$ cat config.mk
export PLATFORM = ihp-sg13g2
export DESIGN_NAME = md_audio_mixer
export DESIGN_NICKNAME = d
export VERILOG_FILES = /design/src/rtl/md_audio_mixer.sv
export SDC_FILE = /design/constraint.sdc
export NUM_CORES = 1
export LEC_CHECK = 0
export BUFFER_PORTS_ARGS = -buffer_cell sg13g2_buf_1
export CORE_ASPECT_RATIO = 0.75
export CORE_MARGIN = 20
export CORE_UTILIZATION = 55
export CTS_CLUSTER_DIAMETER = 60
export DETAILED_ROUTE_END_ITERATION = 10
export PLACE_DENSITY = 0.76
export SLEW_MARGIN = 15
export SYNTH_ARGS = -nofsm -noshare
export SYNTH_HDL_FRONTEND = slang
export SYNTH_SLANG_ARGS = --single-unit
$ cat constraint.sdc
create_clock -name MCLK -period 8 [get_ports MCLK]
set_input_delay 1.6 -clock MCLK [delete_from_list [all_inputs] [get_ports MCLK]]
set_output_delay 1.6 -clock MCLK [all_outputs]
set_load 0.1 [all_outputs]
$ cat src/rtl/md_audio_mixer.sv
// md_audio_mixer: NCH-channel stereo mixer with volume, pan and saturation.
// Optional DC blocker after saturation: define MIXER_DC_BLOCK_EN.
module md_audio_mixer #(
  parameter int NCH  = 4,
  parameter int IW   = 16,
  parameter int OW   = 16,
  parameter int VOLW = 4,
  parameter int DCK  = 8
) (
  input  logic               MCLK,
  input  logic               SRES,
  input  logic               SMP_STB,
  input  logic [NCH*IW-1:0]  CH_IN,
  input  logic [NCH*VOLW-1:0] CH_VOL,
  input  logic [NCH*2-1:0]   CH_PAN,
  input  logic               OVR_CLR,
  output logic [OW-1:0]      MOL,
  output logic [OW-1:0]      MOR,
  output logic               OUT_VALID,
  output logic               BUSY,
  output logic               CLIP,
  output logic               OVERRUN
);

  localparam int PW = IW + VOLW + 1;
  localparam int CL = $clog2(NCH);
  localparam int AW = PW + CL;
  localparam int SH = VOLW - 1 + IW - OW;
  localparam int KW = (NCH > 1) ? $clog2(NCH) : 1;
  localparam logic [KW-1:0] KLAST = KW'(NCH - 1);

  typedef enum logic [1:0] {
    IDLE,
    ACC,
    DONE
  } state_t;

  state_t state, state_nx;

  logic [KW-1:0]          k;
  logic signed [IW-1:0]   ch_q  [NCH];
  logic [VOLW-1:0]        vol_q [NCH];
  logic [1:0]             pan_q [NCH];
  logic signed [AW-1:0]   acc_l, acc_r;
  logic signed [AW-1:0]   sum_l, sum_r;
  logic signed [AW-1:0]   shr_l, shr_r;
  logic signed [PW-1:0]   ch_x, vol_x, prod;
  logic signed [AW-1:0]   p_ext;
  logic [OW:0]            res_l, res_r;
  logic                   accept, last;

  // Clamp a wide accumulator to OW bits; MSB of result flags clipping.
  function automatic logic [OW:0] sat_acc(
    input logic signed [AW-1:0] v
  );
    logic [OW:0] r;
    if (v[AW-1:OW-1] == '0 || v[AW-1:OW-1] == '1)
      r = {1'b0, v[OW-1:0]};
    else if (v[AW-1])
      r = {2'b11, {(OW-1){1'b0}}};
    else
      r = {2'b10, {(OW-1){1'b1}}};
    return r;
  endfunction

  assign accept = SMP_STB && (state == IDLE || state == DONE);
  assign last   = (state == ACC) && (k == KLAST);
  assign BUSY   = (state == ACC);

  // State register.
  always_ff @(posedge MCLK) begin
    if (SRES) state <= IDLE;
    else      state <= state_nx;
  end

  // Next-state logic: strobes are taken in IDLE and DONE only.
  always_comb begin
    state_nx = state;
    unique case (state)
      IDLE:    if (accept) state_nx = ACC;
      ACC:     if (last) state_nx = DONE;
      DONE:    state_nx = accept ? ACC : IDLE;
      default: state_nx = IDLE;
    endcase
  end

  // Latch the channel inputs at the start of a mix.
  always_ff @(posedge MCLK) begin
    if (SRES) begin
      for (int i = 0; i < NCH; i++) begin
        ch_q[i]  <= '0;
        vol_q[i] <= '0;
        pan_q[i] <= '0;
      end
    end else if (accept) begin
      for (int i = 0; i < NCH; i++) begin
        ch_q[i]  <= CH_IN[i*IW +: IW];
        vol_q[i] <= CH_VOL[i*VOLW +: VOLW];
        pan_q[i] <= CH_PAN[i*2 +: 2];
      end
    end
  end

  // Channel index walks 0..NCH-1 during ACC.
  always_ff @(posedge MCLK) begin
    if (SRES)             k <= '0;
    else if (accept)      k <= '0;
    else if (state == ACC) k <= k + KW'(1);
  end

  // Product of the current channel and the running sums including it.
  always_comb begin
    ch_x  = PW'(ch_q[k]);
    vol_x = PW'({1'b0, vol_q[k]});
    prod  = ch_x * vol_x;
    p_ext = AW'(prod);
    sum_l = acc_l + (pan_q[k][1] ? p_ext : '0);
    sum_r = acc_r + (pan_q[k][0] ? p_ext : '0);
    shr_l = sum_l >>> SH;
    shr_r = sum_r >>> SH;
    res_l = sat_acc(shr_l);
    res_r = sat_acc(shr_r);
  end

  // Accumulators clear on acceptance and add one channel per ACC cycle.
  always_ff @(posedge MCLK) begin
    if (SRES || accept) begin
      acc_l <= '0;
      acc_r <= '0;
    end else if (state == ACC) begin
      acc_l <= sum_l;
      acc_r <= sum_r;
    end
  end

  // Sticky overrun; a new overrun strobe beats a clear.
  always_ff @(posedge MCLK) begin
    if (SRES)
      OVERRUN <= 1'b0;
    else if (SMP_STB && state == ACC)
      OVERRUN <= 1'b1;
    else if (OVR_CLR)
      OVERRUN <= 1'b0;
  end

`ifdef MIXER_DC_BLOCK_EN

  localparam int BW = OW + 2;

  logic signed [OW-1:0] x_l, x_r;
  logic signed [OW-1:0] xp_l, xp_r;
  logic signed [OW-1:0] yp_l, yp_r;
  logic                 clip_q, mid_valid;
  logic [OW:0]          y_l, y_r;

  // y = sat(x - xp + yp - (yp >>> DCK)); MSB flags clipping.
  function automatic logic [OW:0] dc_blk(
    input logic signed [OW-1:0] x,
    input logic signed [OW-1:0] xp,
    input logic signed [OW-1:0] yp
  );
    logic signed [BW-1:0] s;
    logic [OW:0] r;
    s = BW'(x) - BW'(xp) + BW'(yp) - (BW'(yp) >>> DCK);
    if (s[BW-1:OW-1] == '0 || s[BW-1:OW-1] == '1)
      r = {1'b0, s[OW-1:0]};
    else if (s[BW-1])
      r = {2'b11, {(OW-1){1'b0}}};
    else
      r = {2'b10, {(OW-1){1'b1}}};
    return r;
  endfunction

  // Blocker outputs from the staged saturated samples.
  always_comb begin
    y_l = dc_blk(x_l, xp_l, yp_l);
    y_r = dc_blk(x_r, xp_r, yp_r);
  end

  // Stage the saturated mix as the blocker input.
  always_ff @(posedge MCLK) begin
    if (SRES) begin
      x_l       <= '0;
      x_r       <= '0;
      clip_q    <= 1'b0;
      mid_valid <= 1'b0;
    end else begin
      mid_valid <= last;
      if (last) begin
        x_l    <= res_l[OW-1:0];
        x_r    <= res_r[OW-1:0];
        clip_q <= res_l[OW] | res_r[OW];
      end
    end
  end

  // Blocker state and registered outputs.
  always_ff @(posedge MCLK) begin
    if (SRES) begin
      xp_l      <= '0;
      xp_r      <= '0;
      yp_l      <= '0;
      yp_r      <= '0;
      MOL       <= '0;
      MOR       <= '0;
      OUT_VALID <= 1'b0;
      CLIP      <= 1'b0;
    end else begin
      OUT_VALID <= mid_valid;
      CLIP      <= mid_valid &
                   (clip_q | y_l[OW] | y_r[OW]);
      if (mid_valid) begin
        xp_l <= x_l;
        xp_r <= x_r;
        yp_l <= y_l[OW-1:0];
        yp_r <= y_r[OW-1:0];
        MOL  <= y_l[OW-1:0];
        MOR  <= y_r[OW-1:0];
      end
    end
  end

`else

  logic unused_dck;
  assign unused_dck = ^DCK;

  // Registered outputs load as the mix leaves ACC.
  always_ff @(posedge MCLK) begin
    if (SRES) begin
      MOL       <= '0;
      MOR       <= '0;
      OUT_VALID <= 1'b0;
      CLIP      <= 1'b0;
    end else begin
      OUT_VALID <= last;
      CLIP      <= last & (res_l[OW] | res_r[OW]);
      if (last) begin
        MOL <= res_l[OW-1:0];
        MOR <= res_r[OW-1:0];
      end
    end
  end

`endif

endmodule

After elaboration in Yosys (flattened, before gate mapping)

Memories as Yosys holds them, arrays and structs flattened. A register that Yosys moved wholly into a read port is not among the register bits.
Index checks and enable logic that the tools add are counted.

Register bits: 85
RAM bits: 88
Input port bits: 92
Memories: 3

Memory list:

| name  | words | bits a word | rd ports | clocked after Yosys merged registers in | write ports | RTL line | source |
|---|---|---|---|---|---|---|---|
| ch_q  | 4     | 16          | 1        | 1                                       | 4           | 41       | `logic signed [IW-1:0] ch_q [NCH];` |
| vol_q | 4     | 4           | 1        | 1                                       | 4           | 42       | `logic [VOLW-1:0] vol_q [NCH];` |
| pan_q | 4     | 2           | 1        | 1                                       | 4           | 43       | `logic [1:0] pan_q [NCH];` |

Add/sub/neg operators: 3
$mul: 1
Equality and inequality tests: 7
Muxes and demuxes: 35
Bitwise gates (word level): 14
Reductions and logical operators: 13

Operators by type and width:

| kind                                                                     | number |
|---|---|
| 16-bit 2-to-1 mux                                                        | 6 |
| 23-bit adder                                                             | 2 |
| 23-bit 2-to-1 mux                                                        | 2 |
| 17-bit 2-to-1 mux                                                        | 2 |
| 2-bit 2-to-1 mux                                                         | 12 |
| 16-bit by 5-bit multiplier with 21-bit output                            | 1 |
| 8-bit == test (second input constant)                                    | 2 |
| 8-bit zero test                                                          | 2 |
| 4-bit 2-to-1 mux                                                         | 4 |
| 1-bit bitwise OR                                                         | 13 |
| 1-bit 2-to-1 mux                                                         | 8 |
| 2-bit case mux with 3 select lines                                       | 1 |
| 2-bit == test (second input constant)                                    | 2 |
| 1-bit logical OR                                                         | 4 |
| 1-bit logical AND                                                        | 3 |
| 2-bit by 1-bit adder with 2-bit output (second input constant)           | 1 |
| 2-bit by 1-bit == test with 1-bit output (second input constant)         | 1 |
| 2-bit zero test                                                          | 1 |
| 2-bit by 1-bit inequality test with 1-bit output (second input constant) | 1 |
| 2-bit inequality test (second input constant)                            | 1 |
| 2-bit AND reduction                                                      | 1 |
| 2-bit nonzero test                                                       | 1 |
| 2-bit OR reduction                                                       | 1 |
| 1-bit bitwise AND                                                        | 1 |

Depth between registers and ports, before layout

Gate-level depths: netlist (run 1).

Depth in word-level cells: 8
Mapped depth: 39

Worst setup path after synthesis (run 1)

Ideal clock, no wire load.

Path kind: register to register
Start point: register with a tool-made name
End point: register MOR[12]
Library setup time: 128 ps
Arrival time: 4137 ps
Data required time: 7872 ps
Setup slack: 3735 ps
Cell stages (with the launch flop): 39
Buffers on the path: 14
Period minus slack after synthesis: 4265 ps
Cells stage by stage: dfrbpq_1 buf_16 buf_8 mux4_1 buf_2 or2_1 mux2_1 buf_2 and4_1 nor4_1 xor2_1 buf_2 nand3_1 a22oi_1 nand4_1 buf_1 nand3_1 buf_2 [3 not listed] nand2_1 o21ai_1 xnor2_1 buf_2 a221oi_1 a22oi_1 nand4_1 buf_1 and2_1 buf_4 nor4_2 o21ai_1 buf_2 a221oi_1 buf_2 buf_8 nor3_1 nor3_2

RTL lines:

| what                 | RTL line | source |
|---|---|---|
| end signal, assigned | 240      | `MOR <= res_r[OW-1:0];` |
| end, declared        | 18       | `output logic [OW-1:0] MOR,` |

==> impl_metrics.csv, run 1 <==
group,metric,value,unit
die,dieArea,0.0646,mm^2
routing,drt-initial-drc-count,769,
finish,diodes,0,
critical_path,critPathMaxFanout,8,
finish,multiInputGateArea,0.0138,mm^2
die,well_tap_count,0,
critical_path,reg2reg_slack,1600,ps
timing,slew_viol_final,0,
logic_synthesis,synth_top_cell_by_area,"dfrbpq_1",
placement,place_area,0.0262,mm^2
cts,root_buffer,"buf_8",
placement,place_hpwl,40900,um
power,finalPower,2.42,mW
critical_path,end_kind,"flip-flop",
critical_path,critPathRequiredTime,8250,ps
routing,detail-route-antenna-nets,0,
die,die_w,287,um
logic_synthesis,ys_warn_count,1,
placement,post-place-ws,1660,ps
cts,cts_max_path_buffers,3,
routing,drt-total-wl,51200,um
cts,clk_pin_slew,30,ps
cts,cts.sinks,175,
die,die_y,225,um
placement,port_buffers,127,
cts,cts_hold_buf,0,
logic_synthesis,synth_area_leaders,"dfrbpq_1 (34%), xnor2_1 (6.3%), a22oi_1 (5.7%)",
finish,ff_latch_area,0.00857,mm^2
routing,vias,13101,
power,worst_ir_drop_vdd,1.55,mV
timing,setup_viol,0,
placement,placed_cells,2046,
die,initial_core_util,0.562,
die,core_area,0.0448,mm^2
timing,skew,6.53,ps
global_route,track_usage,0.104,
timing,whs,301,ps
critical_path,critPathMaxStageDelay,420,ps
finish,syn2layout_area_growth,10.6,%
critical_path,reg2reg_depth,30,
logic_synthesis,ys.flop_type,"dfrbpq_1",
timing,max_freq,0.156,GHz
global_route,antenna_found_initial,0,
global_route,grt_max_degree,17,
logic_synthesis,yosysSeqAreaShare,0.341,
power,powerDensity,87.2,mW/mm^2
critical_path,crit_end,"MOR[1]",
logic_synthesis,synthCells,1845,
finish,fillers,2375,
cts,ctsResizeCount,0,
logic_synthesis,avgSynthCellArea,13.6,um^2
finish,post-route-util,0.621,
timing,min_period,6400,ps
finish,final_common_cell,"buf_1",
timing,rsz0062_at_grt,"no",
timing,finalCritPeriodShare,0.800,
min_path,worst_hold_path_type,"flip-flop to flip-flop",
critical_path,worst_path_max_delay_cell,"buf_1",
logic_synthesis,synth_seq_cells,175,
routing,first_pass_iters,5,
timing,timing.setup.tns,0,ps
timing,slew_headroom,0.811,
status,status,"finished, violations left",
routing,drc_errors,0,
cts,cts_buffers,49,
critical_path,worstReg2RegEnd,"MOR[1]",
die,core.rowCount,48,
cts,cts_setup_buffers,0,
cts,cts-htree-levels,5,
die,io_pins,128,
global_route,first_global_vias,13003,
logic_synthesis,synth_top_area_frac,0.341,
timing,tightest_slew,473,ps
finish,mostFrequentLayoutCells,"buf_1 (246), dfrbpq_1 (175), tiehi (175)",
finish,final_area,0.0278,mm^2
cts,cts_tree,"built",
cts,clock_latency,380,ps
routing,post_drt_wl_per_cell,24.3,um
global_route,grt_pass1_wl,81700,um
power,leakagePower,1190,nW
critical_path,crit_path_start_kind,"flip-flop",
timing,setup_slack,1600,ps
routing,drt-vias-per-instance,6.21,
finish,nets,2189,
flow_run,maxCapViolCount,0,
timing,drv_fanout,1,
finish,final_cell_count_no_fill,2110,
global_route,grt_overflow_total,0,
timing,final-hold-violation-count,0,
logic_synthesis,synth_cell_types,37,
critical_path,path_class,"flip-flop to flip-flop",
finish,drive_above_1_share,0.0360,
status,violations,"fanout limit",
critical_path,cp.arrival,6650,ps
placement,place.gp.congestion,0.519,
logic_synthesis,synth_area,0.0252,mm^2
[worst min-delay path by stage]
stage / from / to / slack [ps] / depth (start not counted)
2_1_floorplan: pan_q[3][0] / pan_q[3][0] / 290 / 2
3_3_place_gp: MOR[15] / MOR[15] / 290 / 2
3_5_place_dp: MOL[15] / MOL[15] / 290 / 2
4_1_cts: MOL[15] / MOL[15] / 310 / 2
5_1_grt: vol_q[1][1] / vol_q[1][1] / 320 / 2
6_report: MOL[15] / MOL[15] / 300 / 2
[sequential cells by signal, indices dropped and copies added (netlist names), 2 cells and up, named ones only]
signal  flops
acc_l      23
state       2
ch_q       64
MOR        16
pan_q       8
acc_r      23
vol_q      16
k           2
MOL        16
[worst max-delay path: cells and delay by family, from the launching register on]
family          cells  cell delay (ps)
buf+inv             6             1590
xor+xnor            2              440
simple gates       14             2430
compound gates      7             1080
mux                 1              370
flops               1              350
[cells in the mapped netlist, types with 7 or more instances]
cell	count
nor3_1	54
xor2_1	35
a221oi_1	23
nor2_1	156
buf_2	31
nor3_2	10
buf_8	8
nand2b_1	34
mux4_1	21
nand3b_1	14
nor2b_1	16
a21oi_1	108
or3_1	7
a21oi_2	13
nand2_1	165
inv_1	147
o21ai_1	116
mux2_1	18
buf_1	157
a22oi_1	133
dfrbpq_1	175
nand4_1	20
or2_1	22
a21o_1	50
and3_1	14
and4_1	15
nand3_1	70
xnor2_1	109
nor4_1	11
buf_4	23
and2_1	60
[area by class of cell]
| class | count | area share |
|---|---|---|
| multi-input combinational | 1302 | 0.496 |
| timing repair buffer | 247 | 0.0645 |
| tie | 175 | 0.0457 |
| clock inverter | 15 | 0.00294 |
| sequential | 175 | 0.308 |
| clock buffer | 49 | 0.0541 |
| inverter | 147 | 0.0288 |
[kinds of logic after synthesis]
| kind of cell | synth area share |
|---|---|
| compound gates | 0.184 |
| xor+xnor | 0.0831 |
| buf+inv | 0.111 |
| flops | 0.341 |
| mux | 0.0448 |
| other cells | 0.000289 |
| simple gates | 0.236 |
[where the power goes]
part / total [mW] / switching (mW) / internal, mW
logic: 0.276 / 0.175 / 0.100
clock network: 0.902 / 0.302 / 0.599
registers: 1.25 / 0.0159 / 1.23
total: 2.42 / 0.493 / 1.93
[routing by layer]
layer / wire, um / track usage / vias to the layer above
Metal1: - / - / 6732
Metal2: 26400 / 0.251 / 5969
Metal3: 22700 / 0.169 / 400
Metal4: 2090 / 0.00212 / 0
Metal5: 0 / 0 / -
(Power assumes the default switching activity.)
==> run 2, diff against run 1 <==
Clock period 8 ns to 5.95 ns, I/O delays scaled along.
==> run 2 against run 1 <==
The run still ends with fanout limit unresolved. Hold slack got worse by 2.5 ps. Non-clock buffer count increased by 21. Total power increased by 35%. Clock power increased by 36%. Largest cell class unchanged. Largest power group unchanged.
==> impl_metrics.csv, run 2 (synthesized netlist as in run 1, its figures left out) <==
group,metric,value,unit
routing,wl_metal4,2070,um
timing,slew_headroom,0.820,
routing,drt-vias-per-instance,6.23,
routing,drt-metal2-wl,26800,um
finish,drive_above_1_share,0.0436,
cts,cts-htree-levels,5,
critical_path,cp.arrival,5890,ps
finish,nets,2210,
flow_run,maxCapViolCount,0,
status,violations,"fanout limit",
timing,finalCritPeriodShare,0.947,
routing,detail-route-antenna-nets,0,
placement,place_area,0.0262,mm^2
placement,port_buffers,127,
timing,drv_fanout,1,
die,well_tap_count,0,
finish,final_common_cell,"buf_1",
routing,drt-total-wl,52200,um
routing,vias,13275,
routing,wl_metal3,23300,um
cts,clock_latency,380,ps
power,powerDensity,117,mW/mm^2
cts,cts_max_path_buffers,3,
placement,place.gp.congestion,0.527,
critical_path,end_kind,"flip-flop",
min_path,worst_hold_path_type,"flip-flop to flip-flop",
finish,syn2layout_area_growth,11.4,%
timing,whs,298,ps
cts,root_buffer,"buf_8",
global_route,track_usage,0.105,
finish,reg_top3,"ch_q (64), acc_l (23), acc_r (23)",
finish,ff_latch_area,0.00857,mm^2
finish,fillers,2356,
critical_path,critPathRequiredTime,6200,ps
critical_path,path_class,"flip-flop to flip-flop",
routing,first_pass_iters,6,
die,die_w,287,um
finish,regMostFlops,"ch_q",
finish,diodes,0,
die,core.rowCount,48,
timing,skew,15.8,ps
cts,cts_hold_buf,0,
timing,tightest_slew,452,ps
critical_path,worst_path_max_delay_cell,"dfrbpq_1",
global_route,grt_overflow_total,0,
routing,post_drt_wl_per_cell,24.5,um
finish,multiInputGateArea,0.0138,mm^2
power,worst_ir_drop_vdd,1.99,mV
global_route,grt_max_degree,17,
finish,mostFrequentLayoutCells,"buf_1 (253), dfrbpq_1 (175), tiehi (175)",
finish,final_area,0.0280,mm^2
finish,largest_reg_flops,64,
critical_path,crit_family,"simple AND/OR/NAND/NOR gates",
global_route,first_global_vias,13069,
critical_path,critPathMaxFanout,8,
global_route,grt_pass1_wl,82500,um
die,dieArea,0.0646,mm^2
timing,max_freq,0.178,GHz
routing,drc_errors,0,
critical_path,crit_path_start_kind,"flip-flop",
cts,cts_buffers,49,
status,status,"finished, violations left",
timing,final-hold-violation-count,0,
timing,slew_viol_final,0,
die,core_area,0.0448,mm^2
cts,clk_pin_slew,30,ps
die,die_y,225,um
timing,min_period,5630,ps
routing,drt-initial-drc-count,814,
cts,cts.sinks,175,
critical_path,critPathMaxStageDelay,320,ps
die,initial_core_util,0.562,
global_route,antenna_found_initial,0,
cts,cts_tree,"built",
timing,setup_viol,0,
die,io_pins,128,
placement,place_hpwl,40700,um
critical_path,critPathBufInv,8,
power,leakagePower,1180,nW
-- run 2: cell types whose count changed in the layout (fill, tap and decap cells not counted), moves of 2 or more --
cell and delta:
buf_1 +7, buf_2 +10, buf_4 +3, nor2_1 -2, nor2_2 +2
-- run 2: where the power goes --
| part | switching [mW] | internal (mW) |
|---|---|---|
| clock network | 0.425 | 0.806 |
| registers | 0.0216 | 1.65 |
| logic | 0.238 | 0.138 |
| total | 0.685 | 2.60 |
-- run 2: per-layer routing --
layer   share of wire  up-vias  global-route usage
Metal1              -     6762                   -
Metal2           0.51     6043               0.256
Metal3           0.45      453               0.171
Metal4          0.040       17             0.00113
Metal5         0.0011        -                   0
-- run 2: worst reg2reg max path: cells and delay by family (launching register included) --
family	cells	stage delay, ps
compound gates	8	1220
mux	1	280
xor+xnor	1	200
simple gates	13	2170
flops	1	320
buf+inv	8	1290
-- run 2: final timing paths --
| kind | to | from | depth (start not counted) | slack (ps) |
|---|---|---|---|---|
| worst max register to register | MOR[1] | flip-flop | 31 | 320 |
| worst min register to register | MOL[15] | MOL[15] | 2 | 300 |
| worst max-delay path | MOR[1] | flip-flop | 31 | 320 |
| worst min-delay path | MOL[15] | MOL[15] | 2 | 300 |
-- run 2: what timing repair did --
item | 4_1_cts | 5_1_grt
gates resized for setup | 0 | 6
setup endpoints to repair | 0 | 31
setup buffers | 0 | 22
-- run 2: through the flow --
stage          setup WS [ps]  total power [mW]   util  cells  TNS, ps
2_1_floorplan           1680              1.97      -   2019        0
3_3_place_gp             321              2.04  0.586   2045        0
3_5_place_dp             106              2.05  0.586   2045        0
4_1_cts                 58.9              3.28  0.621   2109        0
5_1_grt                -46.1              3.39  0.626   2131     -307
6_report                 316              3.28  0.626   2131        0
-- run 2: layout make-up --
class / count / share of cell area
clock inverters: 15 / 0.00291
multi-input cells: 1302 / 0.492
repair buffers: 268 / 0.0715
flip-flops and latches: 175 / 0.306
clock buffers: 49 / 0.0537
inverters: 147 / 0.0285
tie cells: 175 / 0.0453
==> run 3, diff against run 2 <==
Settings changed: CTS_BUF_LIST from default to sg13g2_buf_4, PLACE_DENSITY 0.76 to 0.78.
==> run 3 against run 2 <==
The flow still finishes with violations (fanout limit). Cell area decreased by 2.7%. Flip-flop and latch count unchanged. Wire length decreased by 1.7%. Die area unchanged. Critical path depth decreased by 3. Critical endpoint is now CLIP.
==> impl_metrics.csv, run 3 (synthesized netlist as in run 1, its figures left out) <==
group,metric,value,unit
status,status,"finished, violations left",
status,violations,"fanout limit",
min_path,worst_hold_path_type,"flip-flop to flip-flop",
die,initial_core_util,0.562,
finish,fillers,2425,
timing,timing.setup.tns,0,ps
routing,drt-total-wl,51300,um
timing,drv_fanout,1,
global_route,grt_overflow_total,0,
finish,largest_reg_flops,64,
cts,cts_tree,"built",
finish,syn2layout_area_growth,8.42,%
die,die_y,225,um
placement,port_buffers,127,
routing,detail-route-antenna-nets,0,
routing,drt-metal2-wl,26200,um
critical_path,cp.arrival,5700,ps
global_route,antenna_found_initial,0,
timing,skew,20.3,ps
critical_path,critPathMaxFanout,8,
finish,regMostFlops,"ch_q",
cts,cts.sinks,175,
timing,slew_viol_final,0,
finish,final_common_cell,"buf_1",
routing,post_drt_wl_per_cell,24.0,um
placement,post-place-ws,186,ps
cts,cts_hold_buf,0,
critical_path,cp_num_cells,28,
power,worst_ir_drop_vdd,2.20,mV
cts,clk_pin_slew,50,ps
routing,wl_metal3,23000,um
timing,min_period,5440,ps
power,leakagePower,1200,nW
min_path,hp-start,"MOR[15]",
finish,ff_latch_area,0.00857,mm^2
routing,first_pass_iters,5,
die,well_tap_count,0,
global_route,grt_pass1_wl,81000,um
timing,setup_slack,512,ps
routing,highest_layer,"Metal5",
timing,rsz0062_at_grt,"no",
global_route,grt_max_degree,17,
min_path,hold_depth,2,
finish,post-route-util,0.609,
routing,drt-vias-per-instance,6.16,
power,powerDensity,98.2,mW/mm^2
critical_path,critPathRequiredTime,6210,ps
finish,drive_above_1_share,0.0421,
critical_path,crit_path_start_kind,"flip-flop",
timing,finalCritPeriodShare,0.914,
die,dieArea,0.0646,mm^2
global_route,track_usage,0.102,
critical_path,critPathBufInv,5,
timing,whs,306,ps
critical_path,worst_path_max_delay_cell,"nor4_1",
finish,mostFrequentLayoutCells,"buf_1 (262), tiehi (175), dfrbpq_1 (174)",
finish,reg_top3,"ch_q (64), acc_l (23), acc_r (23)",
die,core_area,0.0448,mm^2
timing,slew_headroom,0.819,
finish,multiInputGateArea,0.0138,mm^2
cts,root_buffer,"buf_4",
timing,tightest_slew,455,ps
routing,vias,13165,
critical_path,critPathMaxStageDelay,340,ps
routing,wl_metal4,2060,um
flow_run,maxCapViolCount,0,
critical_path,path_class,"flip-flop to flip-flop",
critical_path,crit_family,"simple AND/OR/NAND/NOR gates",
die,io_pins,128,
routing,drt-initial-drc-count,707,
routing,drc_errors,0,
timing,max_freq,0.184,GHz
die,die_w,287,um
global_route,first_global_vias,13049,
critical_path,reg2reg_depth,28,
finish,nets,2216,
placement,place_hpwl,41100,um
placement,place.gp.congestion,0.523,
cts,clock_latency,410,ps
timing,final-hold-violation-count,0,
cts,cts_max_path_buffers,3,
finish,diodes,0,
cts,cts_buffers,49,
cts,cts-htree-levels,5,
die,core.rowCount,48,
critical_path,end_kind,"flip-flop",
timing,setup_viol,0,
## run 3: cell types whose count changed in the layout (fill, tap and decap cells not counted), moves of 9 or more
cell,before,now
buf_4,3,51
buf_8,34,1
buf_16,16,0
buf_1,253,262
## run 3: area by class of cell
type,count,share of cell area
flip-flops and latches,175,0.314
inverters,147,0.0293
clock buffers,49,0.0261
repair buffers,274,0.0746
multi-input cells,1302,0.506
tie cells,175,0.0466
clock inverters,15,0.00299
## run 3: what timing repair did
item | CTS | global route
setup buffers | 0 | 19
endpoints found under the setup margin | 0 | 31
resized for setup | 0 | 4
## run 3: worst paths after layout
path	to	slack [ps]
setup / recovery	CLIP	510
hold / removal	MOR[15]	310
setup reg to reg	CLIP	510
hold reg to reg	MOR[15]	310
## run 3: stage by stage
| step | power (mW) | cell area (um^2) | instances |
|---|---|---|---|
| finish | 2.68 | 27300 | 2137 |
| global placement | 2.05 | 26300 | 2054 |
| detailed placement | 2.06 | 26300 | 2054 |
| floorplan | 1.97 | 26400 | 2019 |
| CTS | 2.68 | 27100 | 2118 |
| global route | 2.78 | 27300 | 2137 |
## run 3: worst register-to-register path, delay by kind of cell, from the launching register on
family                    cells  stage delay, ps
buffers and inverters         5             820
and+or+nand+nor              11            1860
xor gates and xnor gates      2             520
DFF                           1             310
muxes                         1             230
AOI/OAI and AO/OA             9            1580
## run 3: routing by layer
| metal | global-route usage | up-vias |
|---|---|---|
| Metal1 | - | 6768 |
| Metal2 | 0.246 | 5972 |
| Metal3 | 0.168 | 416 |
| Metal4 | 0.00218 | 9 |
| Metal5 | 0 | - |
## run 3: power by group
| part | total (mW) | switching [mW] | internal, mW |
|---|---|---|---|
| combinational | 0.377 | 0.237 | 0.139 |
| sequential | 1.67 | 0.0216 | 1.65 |
| clock | 0.632 | 0.322 | 0.310 |
| total | 2.68 | 0.581 | 2.10 |
